**src/rtl/alu_issue_ctrl.sv**
```systemverilog
`default_nettype none
// ============================================================================
// Module   : alu_issue_ctrl
// Summary  : Decode/issue stage feeding the ALU. It decodes the MIPS opcode
//            and funct fields into a 4-bit ALU control code and selects both
//            operands. Results are held in a registered valid/ready stage.
//            After a multiply (SMUL) fires, further issue is throttled for
//            MUL_LAT-1 cycles.
// Option   : define ALU_ISSUE_SKID_EN to add a one-entry skid buffer and a
//            registered in_ready_o.
// Revision : 1.0 - initial release
// ============================================================================
module alu_issue_ctrl #(
  parameter int unsigned MUL_LAT      = 3,
  parameter logic [3:0]  ILLEGAL_CODE = 4'hF
) (
  input  logic        clk_i,
  input  logic        rst_i,
  input  logic        flush_i,
  input  logic        in_valid_i,
  output logic        in_ready_o,
  input  logic [5:0]  op_i,
  input  logic [5:0]  funct_i,
  input  logic [4:0]  shamt_i,
  input  logic [15:0] imm_i,
  input  logic [31:0] rs_data_i,
  input  logic [31:0] rt_data_i,
  output logic        out_valid_o,
  input  logic        out_ready_i,
  output logic [3:0]  ctrl_o,
  output logic [31:0] src1_o,
  output logic [31:0] src2_o,
  output logic        illegal_o
);

  localparam logic [3:0] c_AND  = 4'd0,  c_OR   = 4'd1,  c_LW   = 4'd2,  c_SW   = 4'd3;
  localparam logic [3:0] c_ADDU = 4'd4,  c_SUBU = 4'd5,  c_SLT  = 4'd6,  c_BLEZ = 4'd7;
  localparam logic [3:0] c_SRA  = 4'd8,  c_SRAV = 4'd9,  c_LUI  = 4'd10, c_SLTU = 4'd11;
  localparam logic [3:0] c_SLL  = 4'd12, c_SMUL = 4'd13, c_BGTZ = 4'd14;
  localparam logic [3:0] c_HOLD_INIT = 4'(MUL_LAT - 1);
  localparam logic       c_THROTTLE  = (MUL_LAT > 1);

  typedef enum logic [1:0] {
    S_EMPTY    = 2'd0,
    S_FULL     = 2'd1,
    S_MUL_HOLD = 2'd2
  } state_e;

  state_e      state_q;
  logic [3:0]  cnt_q;
  logic        valid_q;
  logic        ill_q;
  logic [3:0]  ctrl_q;
  logic [31:0] src1_q;
  logic [31:0] src2_q;

  logic [3:0]  w_dec_ctrl;
  logic        w_dec_ill;
  logic        w_dec_shift;
  logic        w_dec_imm;
  logic        w_dec_zext;
  logic [31:0] w_dec_src1;
  logic [31:0] w_dec_src2;

  // Decode opcode/funct into the ALU control code and operand selection
  always_comb begin
    w_dec_ctrl  = ILLEGAL_CODE;
    w_dec_ill   = 1'b0;
    w_dec_shift = 1'b0;
    w_dec_imm   = 1'b0;
    w_dec_zext  = 1'b0;
    if (op_i == 6'h00) begin
      case (funct_i)
        6'h21:   w_dec_ctrl = c_ADDU;
        6'h23:   w_dec_ctrl = c_SUBU;
        6'h24:   w_dec_ctrl = c_AND;
        6'h25:   w_dec_ctrl = c_OR;
        6'h2A:   w_dec_ctrl = c_SLT;
        6'h2B:   w_dec_ctrl = c_SLTU;
        6'h00:   begin w_dec_ctrl = c_SLL; w_dec_shift = 1'b1; end
        6'h03:   begin w_dec_ctrl = c_SRA; w_dec_shift = 1'b1; end
        6'h07:   w_dec_ctrl = c_SRAV;
        6'h18:   w_dec_ctrl = c_SMUL;
        default: w_dec_ill  = 1'b1;
      endcase
    end else begin
      w_dec_imm = 1'b1;
      case (op_i)
        6'h23:   w_dec_ctrl = c_LW;
        6'h2B:   w_dec_ctrl = c_SW;
        6'h0F:   begin w_dec_ctrl = c_LUI; w_dec_zext = 1'b1; end
        6'h06:   w_dec_ctrl = c_BLEZ;
        6'h07:   w_dec_ctrl = c_BGTZ;
        6'h09:   w_dec_ctrl = c_ADDU;
        6'h0A:   w_dec_ctrl = c_SLT;
        6'h0B:   w_dec_ctrl = c_SLTU;
        default: w_dec_ill  = 1'b1;
      endcase
    end
    // Shift amount sits in bits [10:6] of src1 so the ALU sees it unshifted-by-caller
    w_dec_src1 = w_dec_shift ? {21'b0, shamt_i, 6'b0} : rs_data_i;
    if (w_dec_imm)
      w_dec_src2 = w_dec_zext ? {16'b0, imm_i} : {{16{imm_i[15]}}, imm_i};
    else
      w_dec_src2 = rt_data_i;
  end

  logic w_held_smul;
  logic w_fire;
  logic w_accept;

  assign w_held_smul = valid_q & (ctrl_q == c_SMUL) & ~ill_q & c_THROTTLE;
  assign w_fire      = valid_q & out_ready_i;
  assign w_accept    = in_valid_i & in_ready_o;

  assign out_valid_o = valid_q;
  assign ctrl_o      = ctrl_q;
  assign src1_o      = src1_q;
  assign src2_o      = src2_q;
  assign illegal_o   = ill_q;

`ifdef ALU_ISSUE_SKID_EN
  logic        sk_valid_q;
  logic        sk_ill_q;
  logic [3:0]  sk_ctrl_q;
  logic [31:0] sk_src1_q;
  logic [31:0] sk_src2_q;
  logic        in_ready_q;
  logic        w_to_skid;
  logic        w_sk_valid_nxt;
  logic        w_out_smul_nxt;
  logic        w_hold_nxt;
  logic        w_ready_nxt;

  assign in_ready_o = in_ready_q & ~flush_i;

  // Predict next-cycle occupancy so in_ready_o can be registered
  always_comb begin
    w_to_skid      = (state_q == S_FULL) & ~w_fire;
    w_sk_valid_nxt = sk_valid_q ? ~w_fire : (w_accept & w_to_skid);
    if (w_fire & sk_valid_q)
      w_out_smul_nxt = (sk_ctrl_q == c_SMUL) & ~sk_ill_q & c_THROTTLE;
    else if (w_accept & ~w_to_skid)
      w_out_smul_nxt = (w_dec_ctrl == c_SMUL) & ~w_dec_ill & c_THROTTLE;
    else if (w_fire)
      w_out_smul_nxt = 1'b0;
    else
      w_out_smul_nxt = w_held_smul;
    w_hold_nxt  = ((state_q == S_FULL) & w_fire & ~sk_valid_q & ~w_accept & w_held_smul) |
                  ((state_q == S_MUL_HOLD) & (cnt_q != 4'd1));
    w_ready_nxt = ~w_sk_valid_nxt & ~w_hold_nxt & ~w_out_smul_nxt;
  end
`else
  // Ready while empty, or while full if the held op leaves this cycle and is not a throttled multiply
  always_comb begin
    in_ready_o = 1'b0;
    if (!flush_i) begin
      case (state_q)
        S_EMPTY: in_ready_o = 1'b1;
        S_FULL:  in_ready_o = out_ready_i & ~w_held_smul;
        default: in_ready_o = 1'b0;
      endcase
    end
  end
`endif

  // Issue FSM: output register, multiply throttle counter and optional skid entry
  always_ff @(posedge clk_i) begin
    if (rst_i) begin
      state_q <= S_EMPTY;
      cnt_q   <= 4'd0;
      valid_q <= 1'b0;
      ctrl_q  <= 4'd0;
      src1_q  <= 32'd0;
      src2_q  <= 32'd0;
      ill_q   <= 1'b0;
`ifdef ALU_ISSUE_SKID_EN
      sk_valid_q <= 1'b0;
      sk_ill_q   <= 1'b0;
      sk_ctrl_q  <= 4'd0;
      sk_src1_q  <= 32'd0;
      sk_src2_q  <= 32'd0;
      in_ready_q <= 1'b1;
`endif
    end else if (flush_i) begin
      // Only validity is dropped; data registers keep their contents
      state_q <= S_EMPTY;
      cnt_q   <= 4'd0;
      valid_q <= 1'b0;
`ifdef ALU_ISSUE_SKID_EN
      sk_valid_q <= 1'b0;
      in_ready_q <= 1'b1;
`endif
    end else begin
`ifdef ALU_ISSUE_SKID_EN
      in_ready_q <= w_ready_nxt;
      if (w_accept && w_to_skid) begin
        sk_valid_q <= 1'b1;
        sk_ctrl_q  <= w_dec_ctrl;
        sk_src1_q  <= w_dec_src1;
        sk_src2_q  <= w_dec_src2;
        sk_ill_q   <= w_dec_ill;
      end
`endif
      case (state_q)
        S_EMPTY: begin
          if (w_accept) begin
            valid_q <= 1'b1;
            ctrl_q  <= w_dec_ctrl;
            src1_q  <= w_dec_src1;
            src2_q  <= w_dec_src2;
            ill_q   <= w_dec_ill;
            state_q <= S_FULL;
          end
        end
        S_FULL: begin
          if (w_fire) begin
`ifdef ALU_ISSUE_SKID_EN
            if (sk_valid_q) begin
              sk_valid_q <= 1'b0;
              ctrl_q     <= sk_ctrl_q;
              src1_q     <= sk_src1_q;
              src2_q     <= sk_src2_q;
              ill_q      <= sk_ill_q;
            end else
`endif
            if (w_accept) begin
              ctrl_q <= w_dec_ctrl;
              src1_q <= w_dec_src1;
              src2_q <= w_dec_src2;
              ill_q  <= w_dec_ill;
            end else begin
              valid_q <= 1'b0;
              if (w_held_smul) begin
                state_q <= S_MUL_HOLD;
                cnt_q   <= c_HOLD_INIT;
              end else begin
                state_q <= S_EMPTY;
              end
            end
          end
        end
        S_MUL_HOLD: begin
          cnt_q <= cnt_q - 4'd1;
          if (cnt_q == 4'd1) state_q <= S_EMPTY;
        end
        default: state_q <= S_EMPTY;
      endcase
    end
  end

endmodule
`default_nettype wire

```
**config.mk**
```make
export PLATFORM = asap7
export DESIGN_NAME = alu_issue_ctrl
export DESIGN_NICKNAME = d
export VERILOG_FILES = /design/src/rtl/alu_issue_ctrl.sv
export SDC_FILE = /design/constraint.sdc
export NUM_CORES = 1
export LEC_CHECK = 0
export BUFFER_PORTS_ARGS = -buffer_cell BUFx2_ASAP7_75t_R
export CORE_AREA = 3 3 13.8 14
export CORNER = BC
export CTS_CLUSTER_DIAMETER = 40
export DETAILED_ROUTE_END_ITERATION = 12
export DIE_AREA = 0 0 16.8 17
export GPL_ROUTABILITY_DRIVEN = 1
export HOLD_SLACK_MARGIN = 3.0
export PLACE_DENSITY = 0.86
export SYNTH_ARGS = -nofsm -noshare
export SYNTH_HDL_FRONTEND = slang
export SYNTH_SLANG_ARGS = --single-unit
```
**constraint.sdc**
```tcl
# times in ps, capacitances in fF
create_clock -name clk_i -period 400 [get_ports clk_i]
set_input_delay 80 -clock clk_i [delete_from_list [all_inputs] [get_ports clk_i]]
set_output_delay 80 -clock clk_i [all_outputs]
set_load 1 [all_outputs]
```
**asap7_excerpts/config.mk**
```make
# Excerpt of asap7/config.mk
# A value set with ?= is a default, which the design's own settings replace.
export DONT_USE_CELLS          = *x1p*_ASAP7* *xp*_ASAP7*
export DONT_USE_CELLS          += SDF* ICG*
export PLACE_DENSITY ?= 0.60
export MIN_ROUTING_LAYER       ?= M2
export MIN_CLK_ROUTING_LAYER   ?= M4
export MAX_ROUTING_LAYER       ?= M7
```
**asap7_excerpts/tech.lef**
```lef
# Excerpt of asap7/lef/asap7_tech_1x_201209.lef
LAYER M1
  TYPE ROUTING ;
  DIRECTION VERTICAL ;
  PITCH 0.036 ;
  WIDTH 0.018 ;
END M1
LAYER M2
  TYPE ROUTING ;
  DIRECTION HORIZONTAL ;
  WIDTH 0.018 ;
  PITCH 0.045 0.036 ;
END M2
LAYER M3
  TYPE ROUTING ;
  DIRECTION VERTICAL ;
  PITCH 0.036 ;
  WIDTH 0.018 ;
END M3
LAYER M4
  TYPE ROUTING ;
  DIRECTION HORIZONTAL ;
  PITCH 0.048 ;
  WIDTH 0.024 ;
END M4
LAYER M5
  TYPE ROUTING ;
  DIRECTION VERTICAL ;
  PITCH 0.048 ;
  WIDTH 0.024 ;
END M5
LAYER M6
  TYPE ROUTING ;
  DIRECTION HORIZONTAL ;
  PITCH 0.064 ;
  WIDTH 0.032 ;
END M6
LAYER M7
  TYPE ROUTING ;
  DIRECTION VERTICAL ;
  PITCH 0.064 ;
  WIDTH 0.032 ;
  TYPE ROUTING ;
  DIRECTION VERTICAL ;
END M7
# Excerpt of asap7/lef/asap7sc7p5t_28_R_1x_220121a.lef
SITE asap7sc7p5t
  CLASS CORE ;
  SIZE 0.054 BY 0.270 ;
END asap7sc7p5t
```
**asap7_excerpts/setRC.tcl**
```tcl
# Excerpt of asap7/setRC.tcl
# Resistance in kohm and capacitance in fF, per um of wire. Final timing uses extracted values instead.
set_layer_rc -layer M2 -resistance 4.62311E-02 -capacitance 1.84542E-01
set_layer_rc -layer M3 -resistance 3.63251E-02 -capacitance 1.53955E-01
set_layer_rc -layer M4 -resistance 2.03083E-02 -capacitance 1.89434E-01
set_layer_rc -layer M5 -resistance 1.93005E-02 -capacitance 1.71593E-01
set_layer_rc -layer M6 -resistance 1.18619E-02 -capacitance 1.76146E-01
set_layer_rc -layer M7 -resistance 1.25311E-02 -capacitance 1.47030E-01
set_wire_rc -signal -resistance 3.23151E-02 -capacitance 1.73323E-01
set_wire_rc -clock -resistance 5.13971E-02 -capacitance 1.44549E-01
```
**asap7_excerpts/cells.lib**
```liberty
/* Excerpt of the cell library that the flow read, with its values unchanged. It holds, for a
   selection of cell families, the type with the most total area after synthesis. It also covers
   part of the worst setup path after synthesis. Some of that path's arcs have their delay table,
   with only the index points near the path's slews and loads. Of an arc's conditions, only those
   that set its delay on the path are kept. Units and nominal conditions, the same in each file, are
   given once. Everything else is left out. */
/* asap7/lib/NLDM/asap7sc7p5t_AO_RVT_FF_nldm_211120.lib.gz */
library (asap7sc7p5t_AO_RVT_FF_nldm_211120) {
  delay_model : table_lookup;
  capacitive_load_unit (1,ff);
  leakage_power_unit : "1pW";
  time_unit : "1ps";
  voltage_unit : "1V";
  nom_temperature : 0;
  nom_voltage : 0.77;
  operating_conditions (PVT_0P77V_0C) {
    process : 1;
    temperature : 0;
    voltage : 0.77;
  }
  lu_table_template (delay_template_7x7_x1) {
    variable_1 : input_net_transition;
    variable_2 : total_output_net_capacitance;
  }
  cell (AOI211x1_ASAP7_75t_R) {
    area : 0.17496;
    pin (Y) {
      direction : output;
      function : "(!A1 * !B * !C) + (!A2 * !B * !C)";
      max_capacitance : 46.08;
      timing () {
        related_pin : "B";
        timing_sense : negative_unate;
        timing_type : combinational;
        when : "(!A1 * A2 * !C)";
        cell_rise (delay_template_7x7_x1) {
          index_1 ("10, 20");
          index_2 ("0.72, 1.44");
          values ( \
            "10.4852, 13.2972", \
            "12.3582, 15.5187" \
          );
        }
      }
    }
    pin (A1) {
      direction : input;
      capacitance : 0.91577;
      rise_capacitance : 0.9071;
      fall_capacitance : 0.91577;
    }
    pin (A2) {
      direction : input;
      capacitance : 0.997;
      rise_capacitance : 0.981187;
      fall_capacitance : 0.997;
    }
    pin (B) {
      direction : input;
      capacitance : 0.975073;
      rise_capacitance : 0.958762;
      fall_capacitance : 0.975073;
    }
    pin (C) {
      direction : input;
      capacitance : 1.05968;
      rise_capacitance : 1.05968;
      fall_capacitance : 1.05803;
    }
  }
}
/* asap7/lib/NLDM/asap7sc7p5t_INVBUF_RVT_FF_nldm_220122.lib.gz */
library (asap7sc7p5t_INVBUF_RVT_FF_nldm_211120) {
  lu_table_template (delay_template_7x7_x1) {
    variable_1 : input_net_transition;
    variable_2 : total_output_net_capacitance;
  }
  cell (BUFx4f_ASAP7_75t_R) {
    area : 0.11664;
    pin (Y) {
      direction : output;
      function : "A";
      max_capacitance : 184.32;
      timing () {
        related_pin : "A";
        timing_sense : positive_unate;
        timing_type : combinational;
        cell_fall (delay_template_7x7_x1) {
          index_1 ("5, 10");
          index_2 ("5.76, 11.52");
          values ( \
            "15.0062, 18.7808", \
            "16.6978, 20.4654" \
          );
        }
      }
    }
    pin (A) {
      direction : input;
      capacitance : 1.08995;
      rise_capacitance : 1.08995;
      fall_capacitance : 1.08939;
    }
  }
  cell (INVx1_ASAP7_75t_R) {
    area : 0.04374;
    leakage_power () {
      value : 32.6162;
    }
    pin (Y) {
      direction : output;
      function : "!A";
      max_capacitance : 46.08;
    }
    pin (A) {
      direction : input;
      capacitance : 0.683716;
      rise_capacitance : 0.683678;
      fall_capacitance : 0.683716;
    }
  }
}
/* asap7/lib/NLDM/asap7sc7p5t_OA_RVT_FF_nldm_211120.lib.gz */
library (asap7sc7p5t_OA_RVT_FF_nldm_211120) {
  lu_table_template (delay_template_7x7_x1) {
    variable_1 : input_net_transition;
    variable_2 : total_output_net_capacitance;
  }
  cell (OA211x2_ASAP7_75t_R) {
    area : 0.11664;
    pin (Y) {
      direction : output;
      function : "(A1 * B * C) + (A2 * B * C)";
      max_capacitance : 92.16;
      timing () {
        related_pin : "C";
        timing_sense : positive_unate;
        timing_type : combinational;
        when : "(A1 * A2 * B)";
        cell_fall (delay_template_7x7_x1) {
          index_1 ("5, 10, 20");
          index_2 ("1.44, 2.88");
          values ( \
            "27.1437, 30.0481", \
            "28.6706, 31.5883", \
            "31.9513, 34.8739" \
          );
        }
      }
    }
    pin (A1) {
      direction : input;
      capacitance : 0.541166;
      rise_capacitance : 0.536639;
      fall_capacitance : 0.541166;
    }
    pin (A2) {
      direction : input;
      capacitance : 0.570419;
      rise_capacitance : 0.570067;
      fall_capacitance : 0.570419;
    }
    pin (B) {
      direction : input;
      capacitance : 0.437017;
      rise_capacitance : 0.437017;
      fall_capacitance : 0.430291;
    }
    pin (C) {
      direction : input;
      capacitance : 0.447261;
      rise_capacitance : 0.447261;
      fall_capacitance : 0.439142;
    }
  }
}
/* asap7/lib/NLDM/asap7sc7p5t_SIMPLE_RVT_FF_nldm_211120.lib.gz */
library (asap7sc7p5t_SIMPLE_RVT_FF_nldm_250407) {
  lu_table_template (delay_template_7x7) {
    variable_1 : input_net_transition;
    variable_2 : total_output_net_capacitance;
  }
  cell (NAND2x1_ASAP7_75t_R) {
    area : 0.08748;
    cell_leakage_power : 73.0228;
    leakage_power () {
      value : 73.0228;
    }
    pin (Y) {
      direction : output;
      function : "(!A) + (!B)";
      max_capacitance : 46.08;
      timing () {
        related_pin : "B";
        timing_sense : negative_unate;
        timing_type : combinational;
        cell_fall (delay_template_7x7) {
          index_1 ("10, 20, 40");
          index_2 ("0.72, 1.44");
          values ( \
            "6.2146, 8.04685", \
            "7.52647, 9.95867", \
            "9.01385, 12.2779" \
          );
        }
      }
    }
    pin (A) {
      direction : input;
      capacitance : 1.07898;
      rise_capacitance : 1.07898;
      fall_capacitance : 1.04531;
    }
    pin (B) {
      direction : input;
      capacitance : 1.08055;
      rise_capacitance : 1.07894;
      fall_capacitance : 1.08055;
    }
  }
  cell (NOR2x2_ASAP7_75t_R) {
    area : 0.1458;
    pin (Y) {
      direction : output;
      function : "(!A * !B)";
      max_capacitance : 92.16;
      timing () {
        related_pin : "B";
        timing_sense : negative_unate;
        timing_type : combinational;
        cell_rise (delay_template_7x7) {
          index_1 ("10, 20, 40");
          index_2 ("5.76, 11.52");
          values ( \
            "13.4041, 20.9057", \
            "16.54, 24.08", \
            "21.14, 30.3126" \
          );
        }
      }
    }
    pin (A) {
      direction : input;
      capacitance : 2.10831;
      rise_capacitance : 2.03878;
      fall_capacitance : 2.10831;
    }
    pin (B) {
      direction : input;
      capacitance : 2.22658;
      rise_capacitance : 2.22658;
      fall_capacitance : 2.22236;
    }
  }
  cell (OR4x1_ASAP7_75t_R) {
    area : 0.10206;
    pin (Y) {
      direction : output;
      function : "(A) + (B) + (C) + (D)";
      max_capacitance : 46.08;
      timing () {
        related_pin : "D";
        timing_sense : positive_unate;
        timing_type : combinational;
        cell_fall (delay_template_7x7) {
          index_1 ("10, 20");
          index_2 ("1.44, 2.88");
          values ( \
            "29.148, 33.85", \
            "30.6621, 35.3639" \
          );
        }
      }
    }
    pin (A) {
      direction : input;
      capacitance : 0.65693;
      rise_capacitance : 0.65693;
      fall_capacitance : 0.65538;
    }
    pin (B) {
      direction : input;
      capacitance : 0.613645;
      rise_capacitance : 0.602144;
      fall_capacitance : 0.613645;
    }
    pin (C) {
      direction : input;
      capacitance : 0.612334;
      rise_capacitance : 0.599666;
      fall_capacitance : 0.612334;
    }
    pin (D) {
      direction : input;
      capacitance : 0.630443;
      rise_capacitance : 0.61667;
      fall_capacitance : 0.630443;
    }
  }
}
/* asap7/lib/NLDM/asap7sc7p5t_SEQ_RVT_FF_nldm_220123.lib */
library (asap7sc7p5t_SEQ_RVT_FF_nldm_220123) {
  cell (DFFHQNx1_ASAP7_75t_R) {
    area : 0.2916;
    leakage_power () {
      value : 150.698;
    }
    pin (QN) {
      direction : output;
      function : "IQN";
      max_capacitance : 46.08;
    }
    pin (CLK) {
      direction : input;
      capacitance : 0.52201;
      rise_capacitance : 0.517449;
      fall_capacitance : 0.52201;
    }
    pin (D) {
      direction : input;
      capacitance : 0.62135;
      rise_capacitance : 0.62135;
      fall_capacitance : 0.619256;
    }
    ff (IQN,IQNN) {
      clocked_on : "CLK";
      next_state : "!D";
    }
  }
}
```
The excerpt's cells in the synthesized netlist
{ "synth_cell_usage": {"columns": ["cell", "n", "area_um2"], "rows": [
  ["DFFHQNx1", 76, 22.162],
  ["INVx1", 111, 4.855],
  ["NAND2x1", 46, 4.024],
  ["AOI211x1", 22, 3.849],
  ["OA211x2", 28, 3.266],
  ["OR4x1", 7, 0.714],
  ["BUFx4f", 3, 0.350],
  ["NOR2x2", 1, 0.146],
  ["other types (26)", 224, 23.343],
  ["all cells", 518, 62.709]
]} }

Worst setup path after synthesis, arc by arc
Ideal clock, no wire load.
{ "synth_launch": {"kind": "input -> register", "port_arrival_ps": 80.0} }
{ "synth_path_arcs": {"columns": ["cell", "arc", "edge_in_out", "input_transition_ps", "load_cap_fF", "cell_delay_ps", "t_out_ps"], "rows": [
  ["BUFx4f", "A -> Y", "fall -> fall", 0.0, 5.87, 13.4, 93.4],
  ["OR4x1", "D -> Y", "fall -> fall", 10.6, 2.84, 33.8, 127.2],
  ["NOR2x2", "B -> Y", "fall -> rise", 20.5, 7.23, 18.6, 145.8],
  ["BUFx2", "A -> Y", "rise -> rise", 26.7, 10.79, 31.6, 177.3],
  ["NAND2x1", "B -> Y", "rise -> fall", 34.9, 0.44, 7.4, 184.8],
  ["OA211x2", "C -> Y", "fall -> fall", 10.2, 0.98, 27.8, 212.6],
  ["AOI211x1", "B -> Y", "fall -> rise", 10.1, 0.62, 10.1, 222.7]
]} }
{ "synth_path_end": {"t_arrival_ps": 222.7, "t_required_ps": 386.8, "setup_slack_ps": 164.2} }

==> impl_results.md <==
- Portion of total power attributed to sequential cells: 44.5%
- Worst EP arrival: 311 ps
- Power Dens Cells: 9360 nW/um^2
- Global routing M4 resource utilization: 4.17%
- Number of failing setup endpoints in the final timing report: 0
- Post-CTS Hold Fix Bufs: 0
- Num Clock Sinks: 76
- Clock-pin slew on the worst setup and hold paths: 19 ps
- Cell variety after synth: 34
- Synthesis warning total: 1
- Initial core utilization: 55.4%
- Largest net degree at the start of global routing: 54
- Width of the die: 16.8 um
- Fraction of the mapped netlist area in compound gates: 26.5%
- Proportion of synthesized chip area in sequential cells: 35.3%
- Worst-Skew Late Latency: 47 ps
- Slew of the pin with the lowest slew margin: 183 ps
- Iteration count of the initial detailed-routing pass: 4
- Buffers & Inverters on Critical Path: 2
- Clock buffer count from CTS: 9
- Mapped Area: 62.7 um^2
- Row count: 39
- Delay of the slowest cell on the worst path: 62 ps
- Unrepaired setup endpoints after global routing: false
- Number of filler cells placed in the layout: 593
- Tightest hold margin: 40.3 ps
- Kind of end point of the critical path: flip-flop
- Setup TNS after final layout: 0 ps
- Hold Violations, Final: 0
- Sw Share: 25.6%
- Vertical extent of the die: 17 um
- Cts repair resizes: 0
- Required arrival time at the worst endpoint: 440 ps
- Ratio of routed vias to standard cells: 6.81
- Share of flip-flops with an asynchronous set or reset: 0%
- CP max stage cell: DFFHQNx1
- Maximum buffer depth of the clock tree: 2
- Synth Instances: 518
- Largest family of logic cells by synthesized area: compound AO/OA/AOI/OAI gates
- Antenna viol nets, final: 0
- Cells along the critical path: INVx1, NAND2x1, OA21x2, NAND2x2, BUFx3, AOI221x1
- Largest delay share family, worst path: simple AND/OR/NAND/NOR gates
- Pleak: 46.5 nW
- Share of synthesized cell area in full adder, half adder and majority cells: 0.209%
- Number of buffers added on ports: 172
- Busiest layer in global routing: M3
- Syn_area_per_cell: 0.121 um^2
- Via count of the first global-routing pass: 4870
- Final Total Pwr: 0.720 mW
- Worst setup skew after layout: 2.60 ps
- HP Class: flip-flop to flip-flop
- TritonCTS clock tree: done
- Post-synthesis xor/xnor area fraction: 0.256%
- Drt drc: 0
- Routed wire length per instance: 2.34 um
- Top flip-flop cell by instance count after synthesis: DFFHQNx1
- Clock power share: 36.8%
- Fraction of layout instances using a drive strength above 1: 45.5%
- Max frequency: 3.70 GHz
- Remaining max-slew budget at the tightest pin: 42.8%
- Synthesized Nets: 620
- Net Switching: 0.184 mW
- Wire length of the first global-routing pass: 2.58 mm
- M3 GRT Util: 13.2%
- Setup bufs post-CTS: 0
- Power Internal: 0.536 mW
- Status: completed
- Slew Viols, Final: 0
- Layout overhead on the synthesized area: 22.6%
- Overall track demand over capacity in global routing: 7.14%
- Kind of critical path: flip-flop to flip-flop
- Number of diodes: 0
- Routed Wire Length: 1.75 mm
- Maximum vdd ir drop: 5040 uV
- Max FO, Critical Path: 53
- Number of register bits inferred by synthesis: 76
- I/O Pins: 173
- Last weighted congestion value of the routability-driven placer: 0.542
- Final critical delay including setup and external delays: 270 ps
- Number of H-tree levels: 3
- Placed wire-length estimate: 1.42 mm
- Grt M2 use: 12.7%
- Total number of vias: 5107
- Master cell of the clock root buffer: BUFx4
- Element type at the critical path start: flip-flop
- Simple-gate area share of the yosys netlist: 24.3%
- Total Nets Final: 769
- Overall die area: 286 um^2
- Max-Cap Viols: 0
- Core Box Area: 113 um^2
- Proportion of power drawn by combinational gates: 18.7%
- Global-route congestion overflow total: 0
- Period Utilization, post-route: 67.5%
- Drt first-iter violations: 129
state kept, by name, indices dropped and copies added, names as in the netlist:
signal,count
out_valid_o,1
ctrl_o,4
cnt_q,4
src1_o,32
illegal_o,1
state_q,2
src2_o,32
cells in the mapped netlist, types with 2 or more instances:
master / count / area share (%)
OA21x2: 37 / 6.0
NOR2x1: 9 / 1.3
BUFx4f: 3 / 0.56
BUFx3: 8 / 1.1
AOI221x1: 16 / 5.2
DFFHQNx1: 76 / 35
AO32x1: 3 / 0.56
AND4x1: 10 / 1.6
NAND2x1: 46 / 6.4
AO211x2: 2 / 0.74
AND2x2: 32 / 4.5
OR3x1: 12 / 1.7
AND5x1: 2 / 0.37
AND3x1: 36 / 5.0
OR5x1: 2 / 0.37
OR2x2: 7 / 0.98
OAI21x1: 6 / 1.1
OA211x2: 28 / 5.2
OR4x1: 7 / 1.1
INVx1: 111 / 7.7
BUFx2: 23 / 2.7
BUFx6f: 4 / 0.93
AOI211x1: 22 / 6.1
AO21x1: 6 / 0.84
final cells by class:
class / count / area, um^2 / area share, %
well taps: 78 / 2.27 / 2.96
clock buffers: 13 / 2.26 / 2.94
multi-input cells: 292 / 32.1 / 41.8
inverters: 111 / 4.86 / 6.32
clock inverters: 3 / 0.219 / 0.285
flip-flops and latches: 76 / 22.2 / 28.8
repair buffers: 177 / 13.0 / 16.9
cell families (layout without fill, tap and decap cells):
logic type,after synthesis,in the layout
xor gates and xnor gates,1,1
adders and majority gates,1,1
buffers and inverters,150,304
AOI/OAI and AO/OA,123,123
DFF,76,76
and+or+nand+nor,167,167
power by group through the flow:
stage                     registers (mW)  clock network (mW)  logic (mW)
after floorplan                    0.328                   0      0.0869
after global routing               0.321               0.274       0.142
after global placement             0.330                   0       0.134
after detailed placement           0.330                   0       0.136
after CTS                          0.320               0.266       0.136
final                              0.320               0.265       0.135
path summary, 6_finish.rpt:
path | start | to | slack (ps) | cells after the start
max reg2reg | state_q[0]$_SDFFE_PP0P_ | src2_o[29]$_SDFFE_PP0P_ | 130 | 6
min | src2_o[1]$_SDFFE_PP0P_ | src2_o[1]$_SDFFE_PP0P_ | 40 | 1
min reg2reg | src2_o[1]$_SDFFE_PP0P_ | src2_o[1]$_SDFFE_PP0P_ | 40 | 1
max | state_q[0]$_SDFFE_PP0P_ | src2_o[29]$_SDFFE_PP0P_ | 130 | 6
metrics by stage:
stage | cell area, um^2 | cells | utilization [%] | setup WS, ps
after floorplan | 62.7 | 518 | - | 164
after global placement | 74.4 | 734 | 65.7 | 114
after detailed placement | 74.4 | 734 | 65.7 | 111
after CTS | 76.9 | 750 | 67.9 | 137
after global routing | 76.9 | 750 | 67.9 | 131
final | 76.9 | 750 | 67.9 | 130
routing by layer:
layer	vias to the layer above	wire, um
M1	2018	-
M2	2599	560
M3	334	751
M4	152	224
M5	2	217
M6	2	0
M7	-	0
cell usage in the layout, fill, tap and decap left out, types with 2 or more instances in the layout:
cell type,count
AND2x2,32
AND3x1,36
AND4x1,10
AND5x1,2
AO211x2,2
AO21x1,6
AO32x1,3
AOI211x1,22
AOI221x1,16
BUFx12,2
BUFx2,172
BUFx24,2
BUFx3,5
BUFx4,9
DFFHQNx1,76
INVx1,111
INVx3,3
NAND2x1,46
NOR2x1,9
OA211x2,28
OA21x2,37
OAI21x1,6
OR2x2,7
OR3x1,12
OR4x1,7
OR5x1,2
Power figures use the tool's default switching activity.
